[src/rtl/uart_rx.sv]
// uart_rx: UART receiver for 1 start bit, WIDTH data bits and 1 stop bit, DIVISOR clk cycles per bit.
// Optional build macro UART_RX_MAJORITY_EN: 3-sample majority vote at every sample point.
module uart_rx #(
    parameter int WIDTH         = 8,
    parameter int DIVISOR       = 100,
    parameter int LITTLE_ENDIAN = 0
) (
    input  logic             clk,
    input  logic             i_reset,
    input  logic             i_rx,
    output logic [WIDTH-1:0] o_data,
    output logic             o_dv,
    output logic             o_busy,
    output logic             o_frame_err
);
    localparam int CW = $clog2(DIVISOR);
    localparam int BW = (WIDTH > 1) ? $clog2(WIDTH) : 1;
    localparam logic [CW-1:0] HALF_LAST = CW'(DIVISOR / 2 - 1);
    localparam logic [CW-1:0] BIT_LAST  = CW'(DIVISOR - 1);
    localparam logic [BW-1:0] LAST_BIT  = BW'(WIDTH - 1);

    typedef enum logic [2:0] {IDLE, START, DATA, STOP, WAIT_HIGH} state_t;

    state_t           state, state_n;
    logic             rx_meta, rx_s;
    logic [CW-1:0]    cnt;
    logic [BW-1:0]    bit_cnt;
    logic [WIDTH-1:0] shift;
    logic             sample, rx_bit, dv_n, ferr_n;

`ifdef UART_RX_MAJORITY_EN
    logic [1:0] rx_hist;
    logic [2:0] vote;

    always_ff @(posedge clk) begin
        if (i_reset) rx_hist <= 2'b11;
        else         rx_hist <= {rx_hist[0], rx_s};
    end

    // vote holds rx_s at sample-2, sample-1 and the sample cycle itself
    assign vote   = {rx_hist, rx_s};
    assign rx_bit = (vote[2] & vote[1]) | (vote[2] & vote[0]) | (vote[1] & vote[0]);
`else
    assign rx_bit = rx_s;
`endif

    // Output contract: o_dv and o_frame_err are single-cycle strobes with no
    // backpressure; o_data is valid while o_dv is high and holds until the next good frame.
    always_ff @(posedge clk) begin
        if (i_reset) state <= IDLE;
        else         state <= state_n;
    end

    always_comb begin
        state_n = state;
        sample  = 1'b0;
        dv_n    = 1'b0;
        ferr_n  = 1'b0;
        case (state)
            IDLE: if (!rx_s) state_n = START;
            START: begin
                sample = (cnt == HALF_LAST);
                if (sample) state_n = rx_bit ? IDLE : DATA;
            end
            DATA: begin
                sample = (cnt == BIT_LAST);
                if (sample && bit_cnt == LAST_BIT) state_n = STOP;
            end
            STOP: begin
                sample = (cnt == BIT_LAST);
                if (sample) begin
                    if (rx_bit) begin
                        dv_n    = 1'b1;
                        state_n = IDLE;
                    end else begin
                        ferr_n  = 1'b1;
                        state_n = WAIT_HIGH;
                    end
                end
            end
            // A held-low (break) line must not be mistaken for a new start bit
            WAIT_HIGH: if (rx_s) state_n = IDLE;
            default: state_n = IDLE;
        endcase
    end

    always_ff @(posedge clk) begin
        if (i_reset) begin
            rx_meta     <= 1'b1;
            rx_s        <= 1'b1;
            cnt         <= '0;
            bit_cnt     <= '0;
            shift       <= '0;
            o_data      <= '0;
            o_dv        <= 1'b0;
            o_frame_err <= 1'b0;
        end else begin
            rx_meta     <= i_rx;
            rx_s        <= rx_meta;
            o_dv        <= dv_n;
            o_frame_err <= ferr_n;
            if (state == IDLE || state == WAIT_HIGH || sample) cnt <= '0;
            else                                               cnt <= cnt + CW'(1);
            if (state == START) bit_cnt <= '0;
            if (state == DATA && sample) begin
                bit_cnt <= bit_cnt + BW'(1);
                if (LITTLE_ENDIAN != 0) shift <= {rx_bit, shift[WIDTH-1:1]};
                else                    shift <= {shift[WIDTH-2:0], rx_bit};
            end
            if (dv_n) o_data <= shift;
        end
    end

    assign o_busy = (state == START) || (state == DATA) || (state == STOP);

endmodule
[config.mk]
export PLATFORM = asap7
export DESIGN_NAME = uart_rx
export DESIGN_NICKNAME = d
export VERILOG_FILES = /design/src/rtl/uart_rx.sv
export SDC_FILE = /design/constraint.sdc
export NUM_CORES = 1
export LEC_CHECK = 0
export BUFFER_PORTS_ARGS = -buffer_cell BUFx4_ASAP7_75t_R
export CORE_ASPECT_RATIO = 1.5
export CORE_UTILIZATION = 45
export CORNER = TC
export DETAILED_ROUTE_END_ITERATION = 12
export PLACE_DENSITY = 0.77
export SETUP_SLACK_MARGIN = 5.0
export SYNTH_ARGS = -nofsm -noshare
export SYNTH_HDL_FRONTEND = slang
export SYNTH_SLANG_ARGS = --single-unit
[constraint.sdc]
# times in ps, capacitances in fF
create_clock -name clk -period 370 [get_ports clk]
set_input_delay 0 -clock clk [delete_from_list [all_inputs] [get_ports clk]]
set_output_delay 0 -clock clk [all_outputs]
set_load 0.5 [all_outputs]
==> results of run 1 <==
[power breakdown]
part / internal [mW] / switching [mW]
Clock: 0.0213 / 0.0328
Combinational: 0.00830 / 0.00828
Sequential: 0.107 / 0.00239
Total: 0.136 / 0.0435
[logic make-up (layout without fill, tap and decap cells)]
logic type / Yosys count / after routing / synth area share (%)
simple gates: 60 / 60 / 25.2
xor+xnor: 3 / 3 / 2.23
compound gates: 33 / 33 / 18.0
flops: 33 / 33 / 44.5
buf+inv: 36 / 54 / 10.1
[tightest hold or removal path, cell delays in order]
cell and delay (ps):
BUFx2_ASAP7_75t_R 15, BUFx4_ASAP7_75t_R 24, BUFx2_ASAP7_75t_R 18, OR2x2_ASAP7_75t_R 21
[per-stage QoR]
stage | hold WS (ps) | utilization (%) | power (mW) | instances | setup WS, ps
2_1_floorplan | 10.1 | - | 0.127 | 165 | 66.6
3_5_place_dp | 25.8 | 50.9 | 0.129 | 233 | 55.5
4_1_cts | 8.51 | 52.9 | 0.181 | 245 | 54.8
3_3_place_gp | 25.7 | 50.9 | 0.129 | 233 | 62.8
6_report | 10.4 | 52.9 | 0.180 | 245 | 55.5
5_1_grt | 7.28 | 52.9 | 0.185 | 245 | 45.3
[metal layers]
metal	global-route usage, %	vias up
M1	-	575
M2	9.88	720
M3	10.9	58
M4	1.91	10
M5	2.35	0
M6	0	0
M7	0	-
[registers in the layout, summed over array words and instances, names as in the netlist]
signal	count
rx_bit	1
cnt	7
o_data	8
bit_cnt	3
state	3
o_frame_err	1
rx_meta	1
o_dv	1
shift	8
[layout by cell type, fill, tap and decap left out, drive strengths merged, types with 5 or more instances in the layout]
cell type  netlist  layout
AND2             8       8
AND3             6       6
BUF              9      27
DFFHQN          33      33
INV             27      27
NAND2           27      27
OA21             5       5
OA211           16      16
OR3              5       5
[worst paths after layout]
| check | slack [ps] | startpoint | cells past startpoint | to |
|---|---|---|---|---|
| worst max-delay path | 56 | cnt[0]$_SDFF_PP0_ | 5 | o_data[6]$_SDFFE_PP0P_ |
| worst min-delay path | 10 | i_rx | 4 | rx_meta$_SDFF_PP1_ |
| worst max register to register | 56 | cnt[0]$_SDFF_PP0_ | 5 | o_data[6]$_SDFFE_PP0P_ |
| worst min register to register | 45 | rx_meta$_SDFF_PP1_ | 1 | rx_bit$_SDFF_PP1_ |
[synth_stat cells]
cell type / instances / area, um2
OA21x2_ASAP7_75t_R: 5 / 0.510
NOR2x1_ASAP7_75t_R: 4 / 0.350
XOR2x2_ASAP7_75t_R: 3 / 0.481
NOR3x1_ASAP7_75t_R: 1 / 0.160
AOI21x1_ASAP7_75t_R: 3 / 0.350
AO21x1_ASAP7_75t_R: 4 / 0.350
AND2x2_ASAP7_75t_R: 8 / 0.700
AND4x1_ASAP7_75t_R: 3 / 0.306
AOI211x1_ASAP7_75t_R: 2 / 0.350
BUFx6f_ASAP7_75t_R: 2 / 0.292
INVx1_ASAP7_75t_R: 27 / 1.18
AND5x1_ASAP7_75t_R: 1 / 0.117
OR2x2_ASAP7_75t_R: 3 / 0.262
NAND2x1_ASAP7_75t_R: 27 / 2.36
OR3x1_ASAP7_75t_R: 5 / 0.437
AO32x1_ASAP7_75t_R: 2 / 0.233
OA211x2_ASAP7_75t_R: 16 / 1.87
OR5x1_ASAP7_75t_R: 1 / 0.117
AO31x2_ASAP7_75t_R: 1 / 0.233
OR4x1_ASAP7_75t_R: 1 / 0.102
BUFx12f_ASAP7_75t_R: 1 / 0.262
DFFHQNx1_ASAP7_75t_R: 33 / 9.62
AND3x1_ASAP7_75t_R: 6 / 0.525
BUFx2_ASAP7_75t_R: 6 / 0.437
[cell type report]
| type | instances | share of cell area, % |
|---|---|---|
| repair buffers | 20 | 7.51 |
| clock buffers | 7 | 2.23 |
| inverters | 27 | 4.75 |
| multi-input cells | 96 | 39.5 |
| well taps | 62 | 7.28 |
| flip-flops and latches | 33 | 38.7 |
==> results summary, run 1 <==
The count of inserted antenna diode cells is 0. The fmax is 3180 MHz. The kind of cell adding the most delay to the critical path is simple AND/OR/NAND/NOR gates.

On the critical path, the stage with the largest delay is an instance of OR4x1_ASAP7_75t_R. The die outline area came out at around 80 um2. The initial core utilization came out at approximately 46%. The first-pass GRT wire length is 545 um.

The number of sinks on the clock net is 33. The slew at the pin closest to its max-slew limit came out at roughly 140 ps. The cell area after placement came out at between 20 and 25 um2. The number of hold violations in the final report is 0.

The number of detailed-routing iterations run before antenna repair came out at 2. The highest layer touched by signal routing is M5. The relative slew slack came out at between 50% and 60%. The setup-violating endpoint count in the final report is 0.

Counting every net in the synthesized netlist gives between 150 and 200. The worst setup path is of the reg2reg kind. In the final layout, the multi-input gates occupy between 9 and 10 um2. The die outline height came out at ~10 um. During placement, the flow inserted port buffers numbering 13. Across the whole layout, storage elements account for approximately 9.6 um2. The setup fix buffers added after clock tree synthesis came out at 0. The wire length on M2 came out at around 120 um. TritonCTS built the clock tree. The overall fraction of global-route tracks in use is under 10%. The mean cell area of the mapped netlist came out at 0.131 um2. The final cell area excluding filler cells came out at 24.8 um2.

Synthesis produced a netlist whose cell count is about 170. For this block, the via count after detailed routing is roughly 1,400. The summed negative setup slack over all endpoints came out at 0 ps. The kind of end point of the critical path is a register. The DRC violation count after routing is 0. Setup repair after global routing left no endpoint under its margin. In this run, synthesis produced a sequential element count of 33.

In the finished design, the share of the clock period the worst path needs comes to ~85%. The run finished with clean final reports. The post-synthesis instance area came out at around 22 um2.

The count of warnings emitted by yosys came out at 1. Counting distinct cell types in the post-synthesis netlist gives 24. The horizontal die dimension is between 7 and 8 um. The overflow left after global routing came out at 0.

Dividing the detail-routed via count by the number of cells gives about 5.6. Clock latency on the worst-skew pair, taken at its later pin, is 51 ps. The leakage dissipation is about 23 nW. The critical path data arrival time came out at 353 ps.

The worst IR drop on VDD is ~3.9 mV. The max-cap violation count is 0. The core region is 47.0 um2. Data on the critical path is required at its endpoint by 408 ps. Entering global routing, the biggest net connects 24 pins. The number of global-route vias before repair is around 1,300.

The critical-path maximum fanout came out at 17. In this design, the stage delay of the slowest critical-path cell is between 80 and 90 ps. The CTS clock-pin slew for the worst setup and hold paths is about 28 ps. The number of max-slew violations in the final report came out at 0. The routed wire length per instance came out at 1.29 um. The buffer and inverter count on the worst path is 0. The fraction of layout instances using a drive strength above 1 came out at 34.4%. The length of routed M3 wiring is 169 um. The number of clock buffers added by TritonCTS is 5. The H-tree generated during clock tree synthesis spans 2 levels. The aggregate routed wire length is between 300 and 400 um. For this design the ratio of total power to cell area is between 7000 and 8000 nW/um2. The total number of nets in the final design is 186. The post-cts hold buffer count came out at 5. The final-layout fill cell count is approximately 230. At the end of routability-driven placement, the weighted congestion stood at ~0.5. The sum of M4 wire segment lengths after detailed routing came out at ~21 um. The tightest min-delay check is of the in2reg type. The number of standard-cell rows in the floorplan is 31. The growth of design area from synthesis to finish came out at 15.0%. The placed wire-length estimate after detailed placement is approximately 240 um. The final worst clock skew came out at 3.86 ps. The number of cells upsized or downsized after cts is 0. The fraction of the yosys area taken by sequential cells came out at between 40 and 50%. Counting I/O delays and the setup requirement, the final critical path takes 314 ps. The initial DRC count came out at 26.

The number of buffers on the longest clock path is 2. The critical path goes through OR2x2 > OR5x1 > OR4x1 > NAND2x1 > OA211x2. The tree is rooted in a BUFx2_ASAP7_75t_R. 14 I/O pins were placed. The detail route stage leaves a number of antenna-violating nets equal to 0. The worst setup path is launched from a register.
Power figures use the tool's default switching activity.
==> run 2, diff against run 1 <==
Clock period 370 ps to 310 ps, I/O delays scaled along.
==> results summary, run 2 (synthesized netlist as in run 1, its figures left out) <==
The die outline height came out at 10.5 um (unchanged). The overflow left after global routing came to 0 (unchanged). The fmax came out at 3560 MHz (was 3180 MHz). The fraction of the cycle the final worst path needs came to 90.5% (was 85.0%). The number of buffers on the longest clock path was 2 (unchanged). The placed wire-length estimate after detailed placement is 236 um (was 237 um).

Most frequent cells in the layout: DFFHQNx1_ASAP7_75t_R (33), INVx1_ASAP7_75t_R (27), NAND2x1_ASAP7_75t_R (27) (unchanged). The initial core utilization is 46.0% (unchanged). The number of port buffers came out at 13 (unchanged).

The number of standard-cell rows in the floorplan is 31 (unchanged). The DRC violation count after routing came out at 0 (unchanged). The cell depth of the worst flop-to-flop path is 7 (was 5).

The number of max-slew violations in the final report came out at 0 (unchanged). The post-route minimum period was 281 ps (was 314 ps). The aggregate routed wire length came out at 314 um (was 317 um). The origin of the critical flop-to-flop path is cnt[0]$_SDFF_PP0_ (unchanged).

The post-route core utilization is 54.7% (was 52.9%). The placed cell count came out at 238 (was 233). The number of non-filler instances in the completed layout is 252 (was 245).

The most common cell after layout, fill and taps aside is DFFHQNx1_ASAP7_75t_R (unchanged). The detailed-route vias per instance came out at 5.46 (was 5.56). The startpoint type of the worst setup path is a register (unchanged).

The worst IR drop on VDD is 3.53 mV (was 3.94 mV). The number of routed nets with antenna violations is 0 (unchanged). The critical path class was reg2reg (unchanged). The number of I/O pins came out at 14 (unchanged). The setup-violating endpoint count in the final report came out at 0 (unchanged). The horizontal die dimension came out at 7.66 um (unchanged).

The register-to-register setup slack is 29 ps (was 56 ps). The clock network latency to the later pin of the worst-skew pair was 52 ps (was 51 ps). Regs by FF count: o_data x8, shift x8, cnt x7 (unchanged).

The number of stages on the worst hold path is 4 (unchanged). The origin of the worst min-delay path is i_rx (unchanged). The max-cap violation count came out at 0 (unchanged). The summed negative setup slack over all endpoints is 0 ps (unchanged). The total via count after detailed routing is 1,376 (was 1,363). The number of hold violations in the final report is 0 (unchanged). The area of the multi-input gates came out at 9.81 um2 (unchanged). The final-layout fill cell count was 240 (was 229). The critical path data arrival time is 327 ps (was 353 ps). The number of global-route vias before repair is 1,324 (was 1,330). The kind of end point of the critical path was a register (unchanged).

The required time reported for the critical path endpoint was 357 ps (was 408 ps). The TritonCTS buffer count was 5 (unchanged). The routed wire length per instance was 1.25 um (was 1.29 um).

The overall fraction of global-route tracks in use came out at 5.12% (was 5.17%). The clock tree root driver cell is BUFx2_ASAP7_75t_R (unchanged). The maximum number of pins on one net before global-route repair came out at 24 (unchanged). The cell area after placement is 24.4 um2 (was 23.9 um2). The leakage dissipation came out at 25.1 nW (was 23.4 nW). Result of the run: finished, final reports clean (unchanged). The relative slew slack came out at 59.9% (was 56.2%). The number of detailed-routing iterations run before antenna repair is 2 (unchanged). The fraction of layout instances using a drive strength above 1 is 36.8% (was 34.4%).

The critical-path maximum fanout came out at 16 (was 17). The placeable core region came to 47.0 um2 (unchanged). The capture instance of the worst register-to-register path is shift[4]$_SDFFE_PP0P_ (was o_data[6]$_SDFFE_PP0P_).

The slew at the pin closest to its max-slew limit was 128 ps (was 140 ps). The number of sinks on the clock net is 33 (unchanged). Unrepaired setup endpoints after global routing: no (unchanged). The sequential cell area in the final layout came out at 9.62 um2 (unchanged).

The growth of design area from synthesis to finish came to 19.0% (was 15.0%). The power density normalized to cell area came out at 9320 nW/um2 (was 7230 nW/um2). The path class of the lowest-slack min-delay path was in2reg (unchanged). The initial DRC count is 38 (was 26). The routability congestion estimate came out at 0.493 (was 0.488).

The total number of nets in the final design came out at 192 (was 186). The setup fix buffers added after clock tree synthesis came out at 0 (unchanged). The CTS clock-pin slew for the worst setup and hold paths is 29 ps (was 28 ps). The count of inserted antenna diode cells is 0 (unchanged).

The die outline area came out at 80.3 um2 (unchanged). The end point of the most critical hold path is rx_meta$_SDFF_PP1_ (unchanged). The final worst clock skew is 5.52 ps (was 3.86 ps).

The first-pass GRT wire length came to 537 um (was 545 um). The maximum level of the CTS H-tree is 2 (unchanged). The final cell area excluding filler cells is 25.7 um2 (was 24.8 um2). The clock tree from TritonCTS is built (unchanged). The smallest hold slack came to 10.5 ps (was 10.4 ps).
run 2: changes by cell type in the layout (fill, tap and decap cells not counted), sizes merged:
cell,before,now
BUF,27,34
run 2: final cells by class:
class / count / share of cell area [%]
flip-flops and latches: 33 / 37.4
clock buffers: 8 / 3.29
inverters: 27 / 4.59
multi-input cells: 96 / 38.2
well taps: 62 / 7.03
repair buffers: 26 / 9.47
run 2: worst max-delay path by stage:
stage | startpoint | to | cells after the start
2_1_floorplan | cnt[0]$_SDFF_PP0_ | o_data[6]$_SDFFE_PP0P_ | 8
3_3_place_gp | cnt[3]$_SDFF_PP0_ | shift[4]$_SDFFE_PP0P_ | 7
3_5_place_dp | cnt[3]$_SDFF_PP0_ | shift[3]$_SDFFE_PP0P_ | 7
4_1_cts | cnt[3]$_SDFF_PP0_ | shift[7]$_SDFFE_PP0P_ | 7
5_1_grt | cnt[3]$_SDFF_PP0_ | shift[7]$_SDFFE_PP0P_ | 7
6_report | cnt[0]$_SDFF_PP0_ | shift[4]$_SDFFE_PP0P_ | 7
run 2: what timing repair did:
action / in CTS / in global routing
resized for setup: 0 / 0
endpoints found under the hold margin: 8 / 0
hold buffers: 6 / 0
run 2: metal layers:
metal	routed length, um	up-vias	GRT usage (%)
M2	111	719	9.86
M1	-	588	-
M6	0	0	0
M3	172	59	10.8
M7	0	-	0
M4	21	10	2.12
M5	9	0	2.09
run 2: report_power, final:
group | leakage (nW) | internal (mW) | switching (mW)
Clock | 1.02 | 0.0464 | 0.0416
Combinational | 16.8 | 0.0114 | 0.0120
Sequential | 7.23 | 0.127 | 0.000951
run 2: critical path: stages, from the launching register on:
cell                  delay, ps
DFFHQNx1_ASAP7_75t_R         57
OR2x2_ASAP7_75t_R            29
OR5x1_ASAP7_75t_R            51
BUFx3_ASAP7_75t_R            28
NOR3x1_ASAP7_75t_R           29
BUFx6f_ASAP7_75t_R           33
NAND2x1_ASAP7_75t_R          10
OA211x2_ASAP7_75t_R          35
run 2: metrics by stage:
step                total power [mW]  setup WS, ps
floorplan                      0.152          6.60
global placement               0.156          37.9
detailed placement             0.156          34.4
CTS                            0.241          31.7
global route                   0.246          24.6
finish                         0.240          29.4
==> run 3, diff against run 2 <==
Clock period 310 ps to 290 ps, I/O delays scaled along.
==> results summary, run 3 (synthesized netlist as in run 1, its figures left out) <==
The fraction of layout instances using a drive strength above 1 is 37.7% (was 36.8%). The number of cells upsized or downsized after cts came out at 0 (unchanged). The number of port buffers came to 13 (unchanged). The DRC violation count after routing is 0 (unchanged).

The post-route minimum period is 277 ps (was 281 ps). The total number of nets in the final design is 193 (was 192). The number of buffers on the longest clock path came out at 2 (unchanged).

The count of inserted antenna diode cells was 0 (unchanged). The power density normalized to cell area came out at 9150 nW/um2 (was 9320 nW/um2). The routability congestion estimate came out at 0.528 (was 0.493).

The number of sinks on the clock net is 33 (unchanged). The post-route total power came out at 0.235 mW (was 0.240 mW). The most common cell after layout, fill and taps aside is DFFHQNx1_ASAP7_75t_R (unchanged). The number of gates on the worst path with buffers counted came out at 7 (unchanged). The capture point of the critical path was shift[1]$_SDFFE_PP0P_ (was shift[4]$_SDFFE_PP0P_). The setup fix buffers added after clock tree synthesis came to 0 (unchanged).

Result of the run: finished, final reports clean (unchanged). The overflow left after global routing came to 0 (unchanged). The clock tree root driver cell is BUFx2_ASAP7_75t_R (unchanged). The initial core utilization is 46.0% (unchanged). The growth of design area from synthesis to finish is 18.8% (was 19.0%). The placed cell count was 241 (was 238). The number of I/O pins is 14 (unchanged).

The critical-path cell with the highest stage delay was DFFHQNx1_ASAP7_75t_R (unchanged). Regs by FF count: o_data x8, shift x8, cnt x7 (unchanged). The TritonCTS buffer count came to 5 (unchanged). The cell depth of the worst flop-to-flop path came to 7 (unchanged).

The buffer and inverter count on the worst path came to 2 (unchanged). The capture instance of the worst register-to-register path was shift[1]$_SDFFE_PP0P_ (was shift[4]$_SDFFE_PP0P_). The critical-path maximum fanout is 16 (unchanged). The worst IR drop on VDD was 5.24 mV (was 3.53 mV).

The setup-violating endpoint count in the final report came out at 0 (unchanged). The kind of cell adding the most delay to the critical path is simple AND/OR/NAND/NOR gates (unchanged). The clock network latency to the later pin of the worst-skew pair is 51 ps (was 52 ps). The CTS clock-pin slew for the worst setup and hold paths came out at 31 ps (was 29 ps). The number of global-route vias before repair came out at 1,375 (was 1,324). The die outline height came out at 10.5 um (unchanged). The summed negative setup slack over all endpoints is 0 ps (unchanged).

The horizontal die dimension is 7.66 um (unchanged). The leakage dissipation is 25.2 nW (was 25.1 nW). The max-cap violation count is 0 (unchanged).

Most frequent cells in the layout: DFFHQNx1_ASAP7_75t_R (33), INVx1_ASAP7_75t_R (27), NAND2x1_ASAP7_75t_R (26) (was DFFHQNx1_ASAP7_75t_R (33), INVx1_ASAP7_75t_R (27), NAND2x1_ASAP7_75t_R (27)). In this design, the critical path's most frequently occurring cell is NAND2x1_ASAP7_75t_R. The clock tree from TritonCTS was built (unchanged). The number of detailed-routing iterations run before antenna repair came out at 3 (was 2). The path class of the lowest-slack min-delay path is in2reg (unchanged). The initial DRC count is 12 (was 38). The required time reported for the critical path endpoint came out at 339 ps (was 357 ps). The placeable core region is 47.0 um2 (unchanged). The slew at the pin closest to its max-slew limit is 128 ps (about the same). The number of standard-cell rows in the floorplan came out at 31 (unchanged). The overall fraction of global-route tracks in use came out at 5.39% (was 5.12%). Unrepaired setup endpoints after global routing: no (unchanged).

The number of max-slew violations in the final report is 0 (unchanged). The final worst clock skew was 4.77 ps (was 5.52 ps). The total via count after detailed routing came to 1,378 (was 1,376). Worst path cell trace: NAND2x1 > OR5x1 > BUFx3 > NOR3x1 > BUFx6f > NAND2x1 > OA211x2 (was OR2x2 > OR5x1 > BUFx3 > NOR3x1 > BUFx6f > NAND2x1 > OA211x2). The first element of the critical path was cnt[2]$_SDFF_PP0_ (was cnt[0]$_SDFF_PP0_). The startpoint type of the worst setup path is a register (unchanged). The number of non-filler instances in the completed layout is 253 (was 252).

The relative slew slack is 60.1% (was 59.9%). The placed wire-length estimate after detailed placement came out at 243 um (was 236 um). The kind of end point of the critical path was a register (unchanged). The number of routed nets with antenna violations is 0 (unchanged). The fmax was 3610 MHz (was 3560 MHz). The aggregate routed wire length is 322 um (was 314 um). The number of hold violations in the final report is 0 (unchanged).

The critical path data arrival time came out at 326 ps (was 327 ps). The maximum number of pins on one net before global-route repair is 24 (unchanged). The delay of the slowest critical-path stage came out at 68 ps (was 57 ps).

The fraction of the cycle the final worst path needs came out at 95.6% (was 90.5%). The routed wire length per instance is 1.27 um (was 1.25 um). The origin of the critical flop-to-flop path was cnt[2]$_SDFF_PP0_ (was cnt[0]$_SDFF_PP0_).

The register-to-register setup slack is 13 ps (was 29 ps). The detailed-route vias per instance is 5.45 (was 5.46). The maximum level of the CTS H-tree is 2 (unchanged). The critical path class is reg2reg (unchanged). The first-pass GRT wire length is 570 um (was 537 um). The die outline area came to 80.3 um2 (unchanged).
## run 3: cell count changes in the layout (fill, tap and decap cells not counted), sizes merged
cell	before	now
INV	27	28
## run 3: cell type report
class / instances / area (um2)
clock buffers: 7 / 0.554
clock inverters: 1 / 0.0729
fillers: 228 / 21.3
inverters: 27 / 1.18
multi-input cells: 96 / 9.87
flip-flops and latches: 33 / 9.62
well taps: 62 / 1.81
repair buffers: 27 / 2.55
## run 3: layer usage
layer,vias up,GRT usage (%),wire (um)
M6,0,0,0
M1,590,-,-
M4,13,2.58,23
M2,720,10.6,114
M7,-,0,0
M3,55,11.2,174
M5,0,1.84,9
## run 3: timing repair
item,CTS,global route
hold buffers,4,0
setup endpoints to repair,0,0
endpoints found under the hold margin,8,0
## run 3: per-stage QoR
stage | setup slack, ps | utilization, % | hold WS (ps) | area (um2)
floorplan | -7.63 | - | 10.1 | 21.7
global placement | 24.0 | 52.6 | 26.1 | 24.7
detailed placement | 18.9 | 52.6 | 25.7 | 24.7
CTS | 14.7 | 54.6 | 2.80 | 25.7
global route | 7.06 | 54.6 | 2.48 | 25.7
finish | 12.7 | 54.6 | 4.31 | 25.7
## run 3: how the worst min path moves through the flow
stage / startpoint / end / slack [ps] / cells past startpoint
floorplan: i_rx / rx_meta$_SDFF_PP1_ / 10 / 1
global placement: i_reset / bit_cnt[0]$_SDFFE_PP0P_ / 26 / 2
detailed placement: i_reset / state[0]$_SDFFE_PP0P_ / 26 / 2
CTS: i_reset / state[0]$_SDFFE_PP0P_ / 3 / 4
global route: i_reset / state[0]$_SDFFE_PP0P_ / 2 / 4
finish: i_reset / bit_cnt[0]$_SDFFE_PP0P_ / 4 / 4
## run 3: worst reg2reg max path, stage by stage, from the launching register on
cell	delay, ps
DFFHQNx1_ASAP7_75t_R	68
NAND2x1_ASAP7_75t_R	17
OR5x1_ASAP7_75t_R	52
BUFx3_ASAP7_75t_R	29
NOR3x1_ASAP7_75t_R	30
BUFx6f_ASAP7_75t_R	33
NAND2x1_ASAP7_75t_R	12
OA211x2_ASAP7_75t_R	36
## run 3: power by group
group          switching [mW]  internal, mW
Combinational          0.0128        0.0120
Clock                  0.0444        0.0286
Sequential           0.000977         0.136
